## src/rtl/uart_tx_cfg.sv

```systemverilog
// uart_tx_cfg: parameterised UART transmitter with a small transmit FIFO.
// Characters written through wr_data/wr_valid are queued and shifted out
// LSB first with a start bit, optional even/odd parity and 1 or 2 stop bits.
module uart_tx_cfg #(
   parameter int CLK_FREQ   = 50_000_000,
   parameter int BAUD_RATE  = 115200,
   parameter int DATA_BITS  = 8,
   parameter int STOP_BITS  = 1,
   parameter int FIFO_DEPTH = 16,
   localparam int CW        = $clog2(FIFO_DEPTH) + 1
) (
   input  logic                 clk,
   input  logic                 rst,
   input  logic [DATA_BITS-1:0] wr_data,
   input  logic                 wr_valid,
   output logic                 wr_ready,
   input  logic [1:0]           parity_mode,
   output logic                 tx,
   output logic                 busy,
   output logic [CW-1:0]        fifo_count
);

   localparam int BIT_CYCLES = CLK_FREQ / BAUD_RATE;
   localparam int BCW        = (BIT_CYCLES > 1) ? $clog2(BIT_CYCLES) : 1;
   localparam int PW         = $clog2(FIFO_DEPTH);

   localparam logic [BCW-1:0] BIT_LAST   = BCW'(BIT_CYCLES - 1);
   localparam logic [3:0]     DATA_LAST  = 4'(DATA_BITS - 1);
   localparam logic [3:0]     STOP_LAST  = 4'(STOP_BITS - 1);
   localparam logic [CW-1:0]  FULL_COUNT = CW'(FIFO_DEPTH);

   typedef enum logic [2:0] {
      IDLE,
      START,
      DATA,
      PARITY,
      STOP
   } state_t;

   state_t state, next_state;

   logic [DATA_BITS-1:0] fifo_mem [FIFO_DEPTH];
   logic [PW-1:0]        wr_ptr, rd_ptr;
   logic [CW-1:0]        count, count_next;
   logic                 push, pop, fifo_empty;

   logic [BCW-1:0]       bit_cnt;
   logic [3:0]           bit_idx;
   logic                 bit_done, data_last, stop_last;
   logic [DATA_BITS-1:0] shreg;
   logic                 par_bit, par_en;
   logic                 tx_next, shift_en;

   assign fifo_empty = (count == '0);
   assign wr_ready   = (count != FULL_COUNT);
   assign push       = wr_valid && wr_ready;
   assign fifo_count = count;

   assign bit_done   = (bit_cnt == BIT_LAST);
   assign data_last  = (bit_idx == DATA_LAST);
   assign stop_last  = (bit_idx == STOP_LAST);

   // Occupancy after this edge: a simultaneous push and pop cancel out
   always_comb begin
      count_next = count;
      case ({push, pop})
         2'b10:   count_next = count + CW'(1);
         2'b01:   count_next = count - CW'(1);
         default: count_next = count;
      endcase
   end

   // Storage array has no reset; only the pointers and count define validity
   always_ff @(posedge clk) begin
      if (push) begin
         fifo_mem[wr_ptr] <= wr_data;
      end
   end

   // FIFO pointers wrap naturally since the depth is a power of two
   always_ff @(posedge clk or posedge rst) begin
      if (rst) begin
         wr_ptr <= '0;
         rd_ptr <= '0;
         count  <= '0;
      end else begin
         if (push) wr_ptr <= wr_ptr + PW'(1);
         if (pop)  rd_ptr <= rd_ptr + PW'(1);
         count <= count_next;
      end
   end

   // FSM state register
   always_ff @(posedge clk or posedge rst) begin
      if (rst) begin
         state <= IDLE;
      end else begin
         state <= next_state;
      end
   end

   // FSM next-state: every line bit ends when the bit counter reaches its last cycle
   always_comb begin
      next_state = state;
      case (state)
         IDLE:   if (!fifo_empty) next_state = START;
         START:  if (bit_done) next_state = DATA;
         DATA:   if (bit_done && data_last) next_state = par_en ? PARITY : STOP;
         PARITY: if (bit_done) next_state = STOP;
         STOP:   if (bit_done && stop_last) next_state = fifo_empty ? IDLE : START;
         default: next_state = IDLE;
      endcase
   end

   // FSM outputs: next line level, FIFO pop and shift-register advance
   always_comb begin
      pop      = 1'b0;
      shift_en = 1'b0;
      tx_next  = tx;
      case (state)
         IDLE: begin
            if (!fifo_empty) begin
               pop     = 1'b1;
               tx_next = 1'b0;
            end
         end
         START: begin
            if (bit_done) begin
               tx_next  = shreg[0];
               shift_en = 1'b1;
            end
         end
         DATA: begin
            if (bit_done) begin
               if (!data_last) begin
                  tx_next  = shreg[0];
                  shift_en = 1'b1;
               end else begin
                  tx_next = par_en ? par_bit : 1'b1;
               end
            end
         end
         PARITY: begin
            if (bit_done) tx_next = 1'b1;
         end
         STOP: begin
            if (bit_done && stop_last) begin
               if (!fifo_empty) begin
                  pop     = 1'b1;
                  tx_next = 1'b0;
               end else begin
                  tx_next = 1'b1;
               end
            end
         end
         default: tx_next = 1'b1;
      endcase
   end

   // Datapath: registered line, bit timing, frame latch of data and parity mode
   always_ff @(posedge clk or posedge rst) begin
      if (rst) begin
         tx      <= 1'b1;
         busy    <= 1'b0;
         bit_cnt <= '0;
         bit_idx <= '0;
         shreg   <= '0;
         par_bit <= 1'b0;
         par_en  <= 1'b0;
      end else begin
         tx   <= tx_next;
         busy <= (next_state != IDLE) || (count_next != '0);
         if (state == IDLE || bit_done) begin
            bit_cnt <= '0;
         end else begin
            bit_cnt <= bit_cnt + BCW'(1);
         end
         if (next_state != state) begin
            bit_idx <= '0;
         end else if (bit_done) begin
            bit_idx <= bit_idx + 4'd1;
         end
         if (pop) begin
            shreg   <= fifo_mem[rd_ptr];
            par_en  <= (parity_mode == 2'b01) || (parity_mode == 2'b10);
            par_bit <= (^fifo_mem[rd_ptr]) ^ (parity_mode == 2'b10);
         end else if (shift_en) begin
            shreg <= shreg >> 1;
         end
      end
   end

endmodule

```

## config.mk

```make
export PLATFORM = asap7
export DESIGN_NAME = uart_tx_cfg
export DESIGN_NICKNAME = d
export VERILOG_FILES = /design/src/rtl/uart_tx_cfg.sv
export SDC_FILE = /design/constraint.sdc
export NUM_CORES = 1
export LEC_CHECK = 0
export BUFFER_PORTS_ARGS = -buffer_cell BUFx2_ASAP7_75t_R
export CAP_MARGIN = 15
export CELL_PAD_IN_SITES_DETAIL_PLACEMENT = 0
export CELL_PAD_IN_SITES_GLOBAL_PLACEMENT = 1
export CORE_ASPECT_RATIO = 0.5
export CORE_MARGIN = 2
export CORE_UTILIZATION = 36
export CORNER = TC
export CTS_CLUSTER_SIZE = 24
export DETAILED_ROUTE_END_ITERATION = 6
export MAX_ROUTING_LAYER = M5
export PLACE_DENSITY = 0.64
export SLEW_MARGIN = 20
export SYNTH_ARGS = -nofsm -noshare
export SYNTH_HDL_FRONTEND = slang
export SYNTH_SLANG_ARGS = --single-unit
```

## constraint.sdc

```tcl
# times in ps, capacitances in fF
create_clock -name clk -period 860 [get_ports clk]
set_clock_uncertainty 10 [all_clocks]
set_input_delay 86 -clock clk [delete_from_list [all_inputs] [get_ports clk]]
set_output_delay 86 -clock clk [all_outputs]
set_load 1 [all_outputs]
```

==> flow_summary.json, run 1 <==
{
  "outcome": "completed",
  "syn_inst": 918,
  "die_h_um": 16.93,
  "yosysSeqAreaShare_pct": 43.95,
  "maxCapViolCount": 0,
  "cts_sinks": 169,
  "yosys.area_share.xor_xnor_pct": 3.370,
  "detail_route.wl_per_cell_um": 2.263,
  "p_per_area_mw_per_mm2": 8499,
  "syn_area_um2": 120.3,
  "leakage_uw": 0.1056,
  "dpl.hpwl_um": 1555,
  "n_antenna_cell": 0,
  "yosys.area_share.simple_pct": 24.74,
  "yosys_warnings": 1,
  "firstDrtPassIters": 4,
  "slew_headroom_pct": 45.37,
  "floorplan.initialDensity_pct": 36.80,
  "ys_types": 35,
  "layout.nets": 949,
  "dieArea_um2": 505.2,
  "crit_arrival_ps": 588,
  "core_area_um2": 326.9,
  "worst_setup_path_start_kind": "register",
  "die_width_um": 29.85,
  "tns_ps": 0,
  "synth-main-ff-cell": "DFFHQNx1",
  "htree_levels": 4,
  "root_buffer": "BUFx8",
  "grt-ovfl-total": 0,
  "synth_compound_area_share_pct": 21.27,
  "cp-end-kind": "register",
  "ant_nets": 0,
  "area_delta_synth_final_pct": 8.557,
  "io_buffers": 20,
  "grt_max_degree": 80,
  "insertion_delay_ps": 80,
  "async_flop_share_pct": 24.26,
  "grt_pass1_wl_um": 3730,
  "synth_comb_area_leader": "simple AND/OR/NAND/NOR gates",
  "clkTransAtPathRegs_ps": 13,
  "postSynthAreaPerCell_um2": 0.1310,
  "num_io_pins": 21,
  "r2r_start": "bit_cnt[0]",
  "postCtsHoldBufs": 0,
  "post_cts.repair.setup_buffers": 0,
  "maxSlewViolCount": 0,
  "worstMarginPinSlew_ps": 174.8,
  "first_global_vias": 6852,
  "wirelength_m2_um": 1152,
  "drc_errors": 0,
  "finalSetupViolCount": 0,
  "first_iter_violations": 157,
  "cts_made_buffers": 17,
  "final-hold-violation-count": 0,
  "routed_wl_um": 2410,
  "fin_util_pct": 39.95,
  "ctsResizeCount": 0,
  "rrSetupSlack_ps": 332,
  "cts_tree": "built",
  "drive_above_1_share_pct": 21.96,
  "clockBufferDepth": 2,
  "routed-wl-m4_um": 128,
  "finalCritPeriodShare_pct": 61.38,
  "ys_ff_latch": 169,
  "post-route-min-period_ps": 527.8,
  "place.gp.congestion": 0.5768,
  "mostFrequentLayoutCell": "AO21x1",
  "track_usage_pct": 7.571,
  "rows": 47,
  "crit_required_ps": 920,
  "synth-adder-area-share_pct": 0.1697,
  "ir_drop_mv": 2.465,
  "fmax_mhz": 1895,
  "crit_type": "register to register",
  "rr_worst_depth": 11,
  "hp-class": "input pin to asynchronous set/reset pin",
  "grt_setup_unrepaired": "no",
  "m3_length_um": 1087,
  "num_vias": 7757,
  "viasPerCell": 7.284,
  "final_cell_mix": "173 x AO21x1, 130 x NOR2x1, 128 x DFFHQNx1",
  "r2r_end": "busy",
  "crit_fanout": 18
}
==> cell type report <==
class	count	area, um2
Inverter	64	2.799
Multi-Input combinational cell	617	59.60
Sequential cell	169	52.87
Tie cell	41	1.793
Timing Repair Buffer	25	1.954
Fill cell	1599	196.3
Clock buffer	23	6.634
Clock inverter	8	1.487
Tap cell	118	3.441
==> worst max-delay path by stage <==
stage | startpoint | end | cells after the start
after floorplan | bit_cnt[0] | busy | 12
after global placement | bit_cnt[0] | busy | 11
after detailed placement | bit_cnt[0] | busy | 11
after CTS | bit_cnt[0] | busy | 11
after global routing | bit_cnt[0] | busy | 11
final | bit_cnt[0] | busy | 11
==> registers in the layout (all words and copies together) (netlist names) <==
register,count
state,3
wr_ptr,4
busy,1
rd_ptr,4
par_en,1
bit_cnt,9
fifo_mem,128
shreg,8
tx,1
par_bit,1
fifo_count,5
bit_idx,4
==> logic make-up (layout without fill, tap and decap cells) <==
group           after synthesis  count (layout)
buf+inv                     131             120
xor+xnor                     25              25
flops                       169             169
other cells                   1              41
fa+ha+maj                     1               1
compound gates              262             262
simple gates                329             329
==> Yosys cell counts (8+ instances only) <==
library cell | n | area share [%]
BUFx2 | 65 | 3.9
NOR2x1 | 130 | 9.5
INVx1 | 64 | 2.3
DFFASRHQNx1 | 41 | 13
XNOR2x2 | 17 | 2.3
OA211x2 | 44 | 4.3
AO21x1 | 173 | 13
OR3x1 | 23 | 1.7
OAI21x1 | 10 | 0.97
OR2x2 | 14 | 1.0
DFFHQNx1 | 128 | 31
NAND2x1 | 61 | 4.4
OA21x2 | 19 | 1.6
AND2x2 | 48 | 3.5
AND3x1 | 28 | 2.0
OR4x1 | 8 | 0.68
AO22x1 | 10 | 1.1
==> layer usage <==
layer | part of all wire (%) | vias up | track usage, %
M1 | - | 3047 | -
M2 | 48 | 4399 | 14.57
M3 | 45 | 274 | 10.90
M4 | 5.3 | 37 | 1.490
M5 | 1.7 | 0 | 1.367
M6 | 0 | 0 | -
M7 | 0 | - | -
==> worst max-delay path, cell delays in order, from the launching register on <==
cell and delay [ps]:
DFFASRHQNx1 75, OR4x1 44, INVx1 11, AND5x2 53
AND5x2 51, OA21x2 57, AND2x4 32, FAx1 51
NAND2x1 13, OA21x2 20, OR5x1 47, OR4x2 45
==> through the flow <==
| step | cell area [um2] | hold WS [ps] | worst slack [ps] | power (uW) | std cells |
|---|---|---|---|---|---|
| 2_1_floorplan | 122.0 | 53.37 | 382.3 | 807.2 | 958 |
| 3_3_place_gp | 122.5 | 54.60 | 344.8 | 836.7 | 1034 |
| 3_5_place_dp | 122.5 | 54.50 | 341.1 | 839.1 | 1034 |
| 4_1_cts | 130.6 | 39.08 | 335.3 | 1113 | 1065 |
| 5_1_grt | 130.6 | 35.81 | 319.2 | 1146 | 1065 |
| 6_report | 130.6 | 35.41 | 332.2 | 1110 | 1065 |
==> power by group <==
part           internal [uW]  switching, uW  total, uW
registers                406           78.0        484
clock network            169            106        275
logic                    204            146        351
Note: power is estimated with default switching activity, not from simulation.
==> inputs of run 2 (changes only) <==
- PLACE_DENSITY: 0.64 -> 0.67
- clock period: 860 -> 450 ps (I/O delays scaled with it)
==> run 2 against run 1 <==
Compared with the run above:
- wire length decreased by 0.75%
- first-iteration DRC count increased by 27%
- clock power increased by 98%
- critical endpoint unchanged
- global-route usage decreased by 0.067 points
- die area unchanged
==> flow_summary.json, run 2 (synthesis results as in run 1) <==
{
  "ctsResizeCount": 0,
  "worstSetupStartpoint": "bit_cnt[5]",
  "finalCritPeriodShare_pct": 96.20,
  "area_delta_synth_final_pct": 9.903,
  "io_buffers": 20,
  "dp_slack_ps": 23.21,
  "clockBufferDepth": 2,
  "dieArea_um2": 505.2,
  "num_io_pins": 21,
  "rows": 47,
  "cp.depth": 11,
  "postCtsHoldBufs": 2,
  "path_buf_inv": 1,
  "htree_levels": 4,
  "root_buffer": "BUFx8",
  "die_width_um": 29.85,
  "detail_route.wl_per_cell_um": 2.207,
  "post_cts.repair.setup_buffers": 0,
  "p_per_area_mw_per_mm2": 16190,
  "num_vias": 7773,
  "cts_tree": "built",
  "fmax_mhz": 2310,
  "first_iter_violations": 200,
  "top_regs": "fifo_mem x128, bit_cnt x9, shreg x8",
  "insertion_delay_ps": 81,
  "viasPerCell": 7.171,
  "worst_slack_ps": 17.09,
  "rr_worst_depth": 11,
  "cp_slowest_stage_delay_ps": 67,
  "place_inst": 1051,
  "post-route-min-period_ps": 432.9,
  "worst_setup_path_start_kind": "register",
  "slew_headroom_pct": 47.18,
  "drive_above_1_share_pct": 23.50,
  "slowest_stage": "DFFASRHQNx1",
  "r2r_end": "busy",
  "cp-end-kind": "register",
  "rrSetupSlack_ps": 17,
  "grt_pass1_wl_um": 3699,
  "mostFrequentLayoutCell": "AO21x1",
  "final_cell_mix": "173 x AO21x1, 130 x NOR2x1, 128 x DFFHQNx1",
  "crit_required_ps": 509,
  "crit_arrival_ps": 492,
  "maxCapViolCount": 0,
  "maxSlewViolCount": 0,
  "grt_max_degree": 51,
  "routed_wl_um": 2392,
  "final-hold-violation-count": 0,
  "instances_no_fill": 1084,
  "ir_drop_mv": 4.177,
  "r2r_start": "bit_cnt[5]",
  "floorplan.initialDensity_pct": 36.80,
  "drc_errors": 0,
  "track_usage_pct": 7.505,
  "cp-endpoint": "busy",
  "largest_reg_flops": 128,
  "finalSetupViolCount": 0,
  "first_global_vias": 7026,
  "crit_fanout": 4,
  "worstMarginPinSlew_ps": 169.0,
  "outcome": "completed",
  "top_register": "fifo_mem",
  "leakage_uw": 0.1100,
  "die_h_um": 16.93,
  "hp-class": "input pin to register",
  "dpl.hpwl_um": 1599,
  "grt-ovfl-total": 0,
  "ant_nets": 0,
  "place.gp.congestion": 0.5908,
  "critPathTopFamily": "simple AND/OR/NAND/NOR gates",
  "layout.nets": 968,
  "tns_ps": 0,
  "firstDrtPassIters": 3,
  "crit_type": "register to register",
  "n_antenna_cell": 0,
  "clkTransAtPathRegs_ps": 14,
  "path_cells": "OR4x1, INVx1, AND5x2, AND5x2, OA21x2, AND2x4, FAx1, NAND2x1, OA21x2, OR5x1, OR4x2",
  "grt_setup_unrepaired": "no",
  "cts_sinks": 169,
  "core_area_um2": 326.9,
  "cts_made_buffers": 17
}
run 2: worst register-to-register path, delay by kind of cell, from the launching register on:
family | cells | stage delay (ps)
adder cells (fa/ha/maj) | 1 | 52
AO/OA/AOI/OAI | 2 | 50
flip-flops | 1 | 67
AND/OR/NAND/NOR | 7 | 232
buffers and inverters | 1 | 13
run 2: where the power goes:
part / switching [uW] / leakage, uW / total (uW) / internal [uW]
clock: 194 / 0.0121 / 545 / 351
sequential: 148 / 0.0365 / 924 / 776
combinational: 278 / 0.0614 / 671 / 393
total: 621 / 0.110 / 2140 / 1520
run 2: per-layer routing:
layer	routed length, um	part of all wire, %	global-route usage (%)	vias up
M1	-	-	-	3085
M2	1103	46	14.04	4398
M3	1115	47	11.07	256
M4	119	5.0	1.332	34
M5	54	2.3	1.631	0
M6	0	0	-	0
M7	0	0	-	-
run 2: worst min-delay path by stage:
stage	startpoint	endpoint	slack, ps	depth (start not counted)
floorplan	wr_data[6]	fifo_mem[10][6]	43	1
global placement	fifo_mem[15][4]	fifo_mem[15][4]	55	2
detailed placement	fifo_mem[15][3]	fifo_mem[15][3]	55	2
CTS	wr_data[3]	fifo_mem[13][3]	0.05	2
global route	wr_data[4]	fifo_mem[13][4]	0.7	2
finish	wr_data[4]	fifo_mem[12][4]	3	2
run 2: per-stage QoR:
step	hold WS [ps]	cell area (um2)	util, %	power [uW]
finish	2.712	132.2	40.44	2141
global route	0.6938	132.2	40.44	2210
CTS	0.04927	132.2	40.44	2149
detailed placement	55.31	124.0	37.94	1605
global placement	54.85	124.0	37.94	1600
floorplan	43.20	122.0	-	1542
run 2: cell type report:
| type | instances | area (um2) |
|---|---|---|
| Clock buffer | 27 | 7.392 |
| Clock inverter | 4 | 0.6561 |
| Multi-Input combinational cell | 617 | 59.60 |
| Sequential cell | 169 | 52.87 |
| Fill cell | 1570 | 194.7 |
| Tap cell | 118 | 3.441 |
| Inverter | 64 | 2.799 |
| Tie cell | 41 | 1.793 |
| Timing Repair Buffer | 44 | 3.645 |
==> inputs of run 3 (changes only) <==
- clock period: 450 -> 395 ps (I/O delays scaled with it)
==> run 3 against run 2 <==
Compared with the run above:
- the flow now finishes with violations (negative setup slack)
- setup slack got worse by 36 ps
- sequential cell count did not move
- worst hold slack improved by 4.4 ps
- clock power rose by 13%
- sequential share of layout area fell by 1.6 points
- global-route usage rose by 0.18 points
- fmax rose by 4.7%
- total power rose by 15%
- design area rose by 4.3%
- first-iteration DRC count rose by 11%
- critical path type unchanged
==> flow_summary.json, run 3 (synthesis results as in run 1) <==
{
  "rrSetupSlack_ps": -19,
  "grt_max_degree": 32,
  "net-switching-power_uw": 720.7,
  "dieArea_um2": 505.2,
  "post-route-min-period_ps": 413.6,
  "crit_fanout": 3,
  "finalSetupViolCount": 2,
  "cts_tree": "built",
  "drive_above_1_share_pct": 27.72,
  "leakage_uw": 0.1208,
  "rr_worst_depth": 11,
  "layout.nets": 1023,
  "num_io_pins": 21,
  "stdcell_area_um2": 137.8,
  "grt_setup_unrepaired": "yes",
  "worstMarginPinSlew_ps": 183.1,
  "hp-class": "input pin to asynchronous set/reset pin",
  "place.gp.congestion": 0.5967,
  "outcome": "complete, but fails checks",
  "rows": 47,
  "dpl.hpwl_um": 1679,
  "ant_nets": 0,
  "place_inst": 1092,
  "r2r_start": "bit_cnt[8]",
  "p_sw_share_pct": 29.32,
  "finalCritPeriodShare_pct": 104.7,
  "floorplan.initialDensity_pct": 36.80,
  "final_cell_mix": "173 x AO21x1, 130 x NOR2x1, 128 x DFFHQNx1",
  "area_delta_synth_final_pct": 14.58,
  "htree_levels": 4,
  "viasPerCell": 7.010,
  "final-hold-violation-count": 0,
  "worst_slack_ps": -18.62,
  "drc_errors": 0,
  "fmax_mhz": 2418,
  "maxCapViolCount": 0,
  "cp-endpoint": "busy",
  "p_seq_share_pct": 42.7,
  "top_regs": "fifo_mem x128, bit_cnt x9, shreg x8",
  "clkTransAtPathRegs_ps": 14,
  "die_width_um": 29.85,
  "first_iter_violations": 222,
  "grt_pass1_wl_um": 3797,
  "grt-ovfl-total": 0,
  "firstDrtPassIters": 4,
  "worst_setup_path_start_kind": "register",
  "ir_drop_mv": 4.866,
  "largest_reg_flops": 128,
  "core_area_um2": 326.9,
  "cp-end-kind": "register",
  "top_register": "fifo_mem",
  "cts_sinks": 169,
  "r2r_end": "busy",
  "instances_no_fill": 1139,
  "num_vias": 7984,
  "root_buffer": "BUFx8",
  "n_antenna_cell": 0,
  "insertion_delay_ps": 82,
  "die_h_um": 16.93,
  "slew_headroom_pct": 42.77,
  "clockBufferDepth": 2,
  "dp_slack_ps": -17.31,
  "finalPower_uw": 2458,
  "crit_type": "register to register",
  "io_buffers": 20,
  "routed_wl_um": 2446,
  "worstSetupStartpoint": "bit_cnt[8]",
  "place_area_um2": 128.0,
  "mostFrequentLayoutCell": "AO21x1",
  "p_int_uw": 1737,
  "track_usage_pct": 7.684,
  "p_clk_share_pct": 25.1,
  "first_global_vias": 7361,
  "violations": "negative setup slack",
  "detail_route.wl_per_cell_um": 2.147,
  "pwr-share-comb_pct": 32.2,
  "maxSlewViolCount": 0,
  "crit_arrival_ps": 475,
  "crit_required_ps": 456,
  "p_per_area_mw_per_mm2": 17830,
  "cts_made_buffers": 17
}
-- run 3: through the flow --
| step | util [%] | hold WS, ps | TNS, ps |
|---|---|---|---|
| finish | 42.17 | 7.123 | -28.67 |
| global route | 42.17 | 11.41 | -82.56 |
| CTS | 42.14 | 9.572 | -27.70 |
| detailed placement | 39.16 | 55.14 | -22.42 |
| global placement | 39.16 | 54.62 | -14.13 |
| floorplan | - | 37.70 | -73.19 |
-- run 3: worst min-delay path by stage --
stage,end,slack (ps),cells after the start
3_3_place_gp,fifo_mem[15][0],55,2
3_5_place_dp,fifo_mem[15][0],55,2
2_1_floorplan,fifo_mem[10][6],38,1
5_1_grt,bit_cnt[7],11,3
4_1_cts,bit_cnt[7],10,3
6_report,bit_cnt[7],7,3
-- run 3: cell type report --
type | instances | area (um2)
inverter | 64 | 2.814
clock inverter | 7 | 1.400
sequential | 169 | 52.87
timing repair buffer | 99 | 8.865
tie | 41 | 1.793
clock buffer | 24 | 6.984
tap | 118 | 3.441
multi-input combinational | 617 | 59.66
fill | 1591 | 189.0
-- run 3: metal layers --
| metal | routed length, um | GRT usage [%] | up-vias |
|---|---|---|---|
| M1 | - | - | 3195 |
| M2 | 1144 | 14.52 | 4521 |
| M3 | 1143 | 11.28 | 232 |
| M4 | 101 | 1.106 | 36 |
| M5 | 57 | 1.847 | 0 |
| M6 | 0 | - | 0 |
| M7 | 0 | - | - |
-- run 3: power groups by stage --
stage / clock network (uW) / logic (uW) / registers (uW)
2_1_floorplan: 0 / 718 / 1040
3_3_place_gp: 0 / 781 / 1060
3_5_place_dp: 0 / 787 / 1060
4_1_cts: 623 / 793 / 1050
5_1_grt: 640 / 833 / 1060
6_report: 617 / 791 / 1050
-- run 3: critical path, stage by stage (launching register included) --
cell and delay, ps:
DFFASRHQNx1 60, OR4x1 41, INVx1 12, AND5x2 34
AND5x2 35, OA21x2 27, AND2x4 21, FAx1 52
NAND2x1 13, OA21x2 19, OR5x1 38, OR4x2 41
-- run 3: what timing repair did --
| action | in CTS | in global routing |
|---|---|---|
| hold buffers | 11 | 0 |
| endpoints found under the setup margin | 4 | 6 |
| setup buffers | 3 | 0 |
| pin swaps | 2 | 1 |
| endpoints found under the hold margin | 135 | 0 |
| gates resized for setup | 4 | 2 |
| cloned | 2 | 0 |
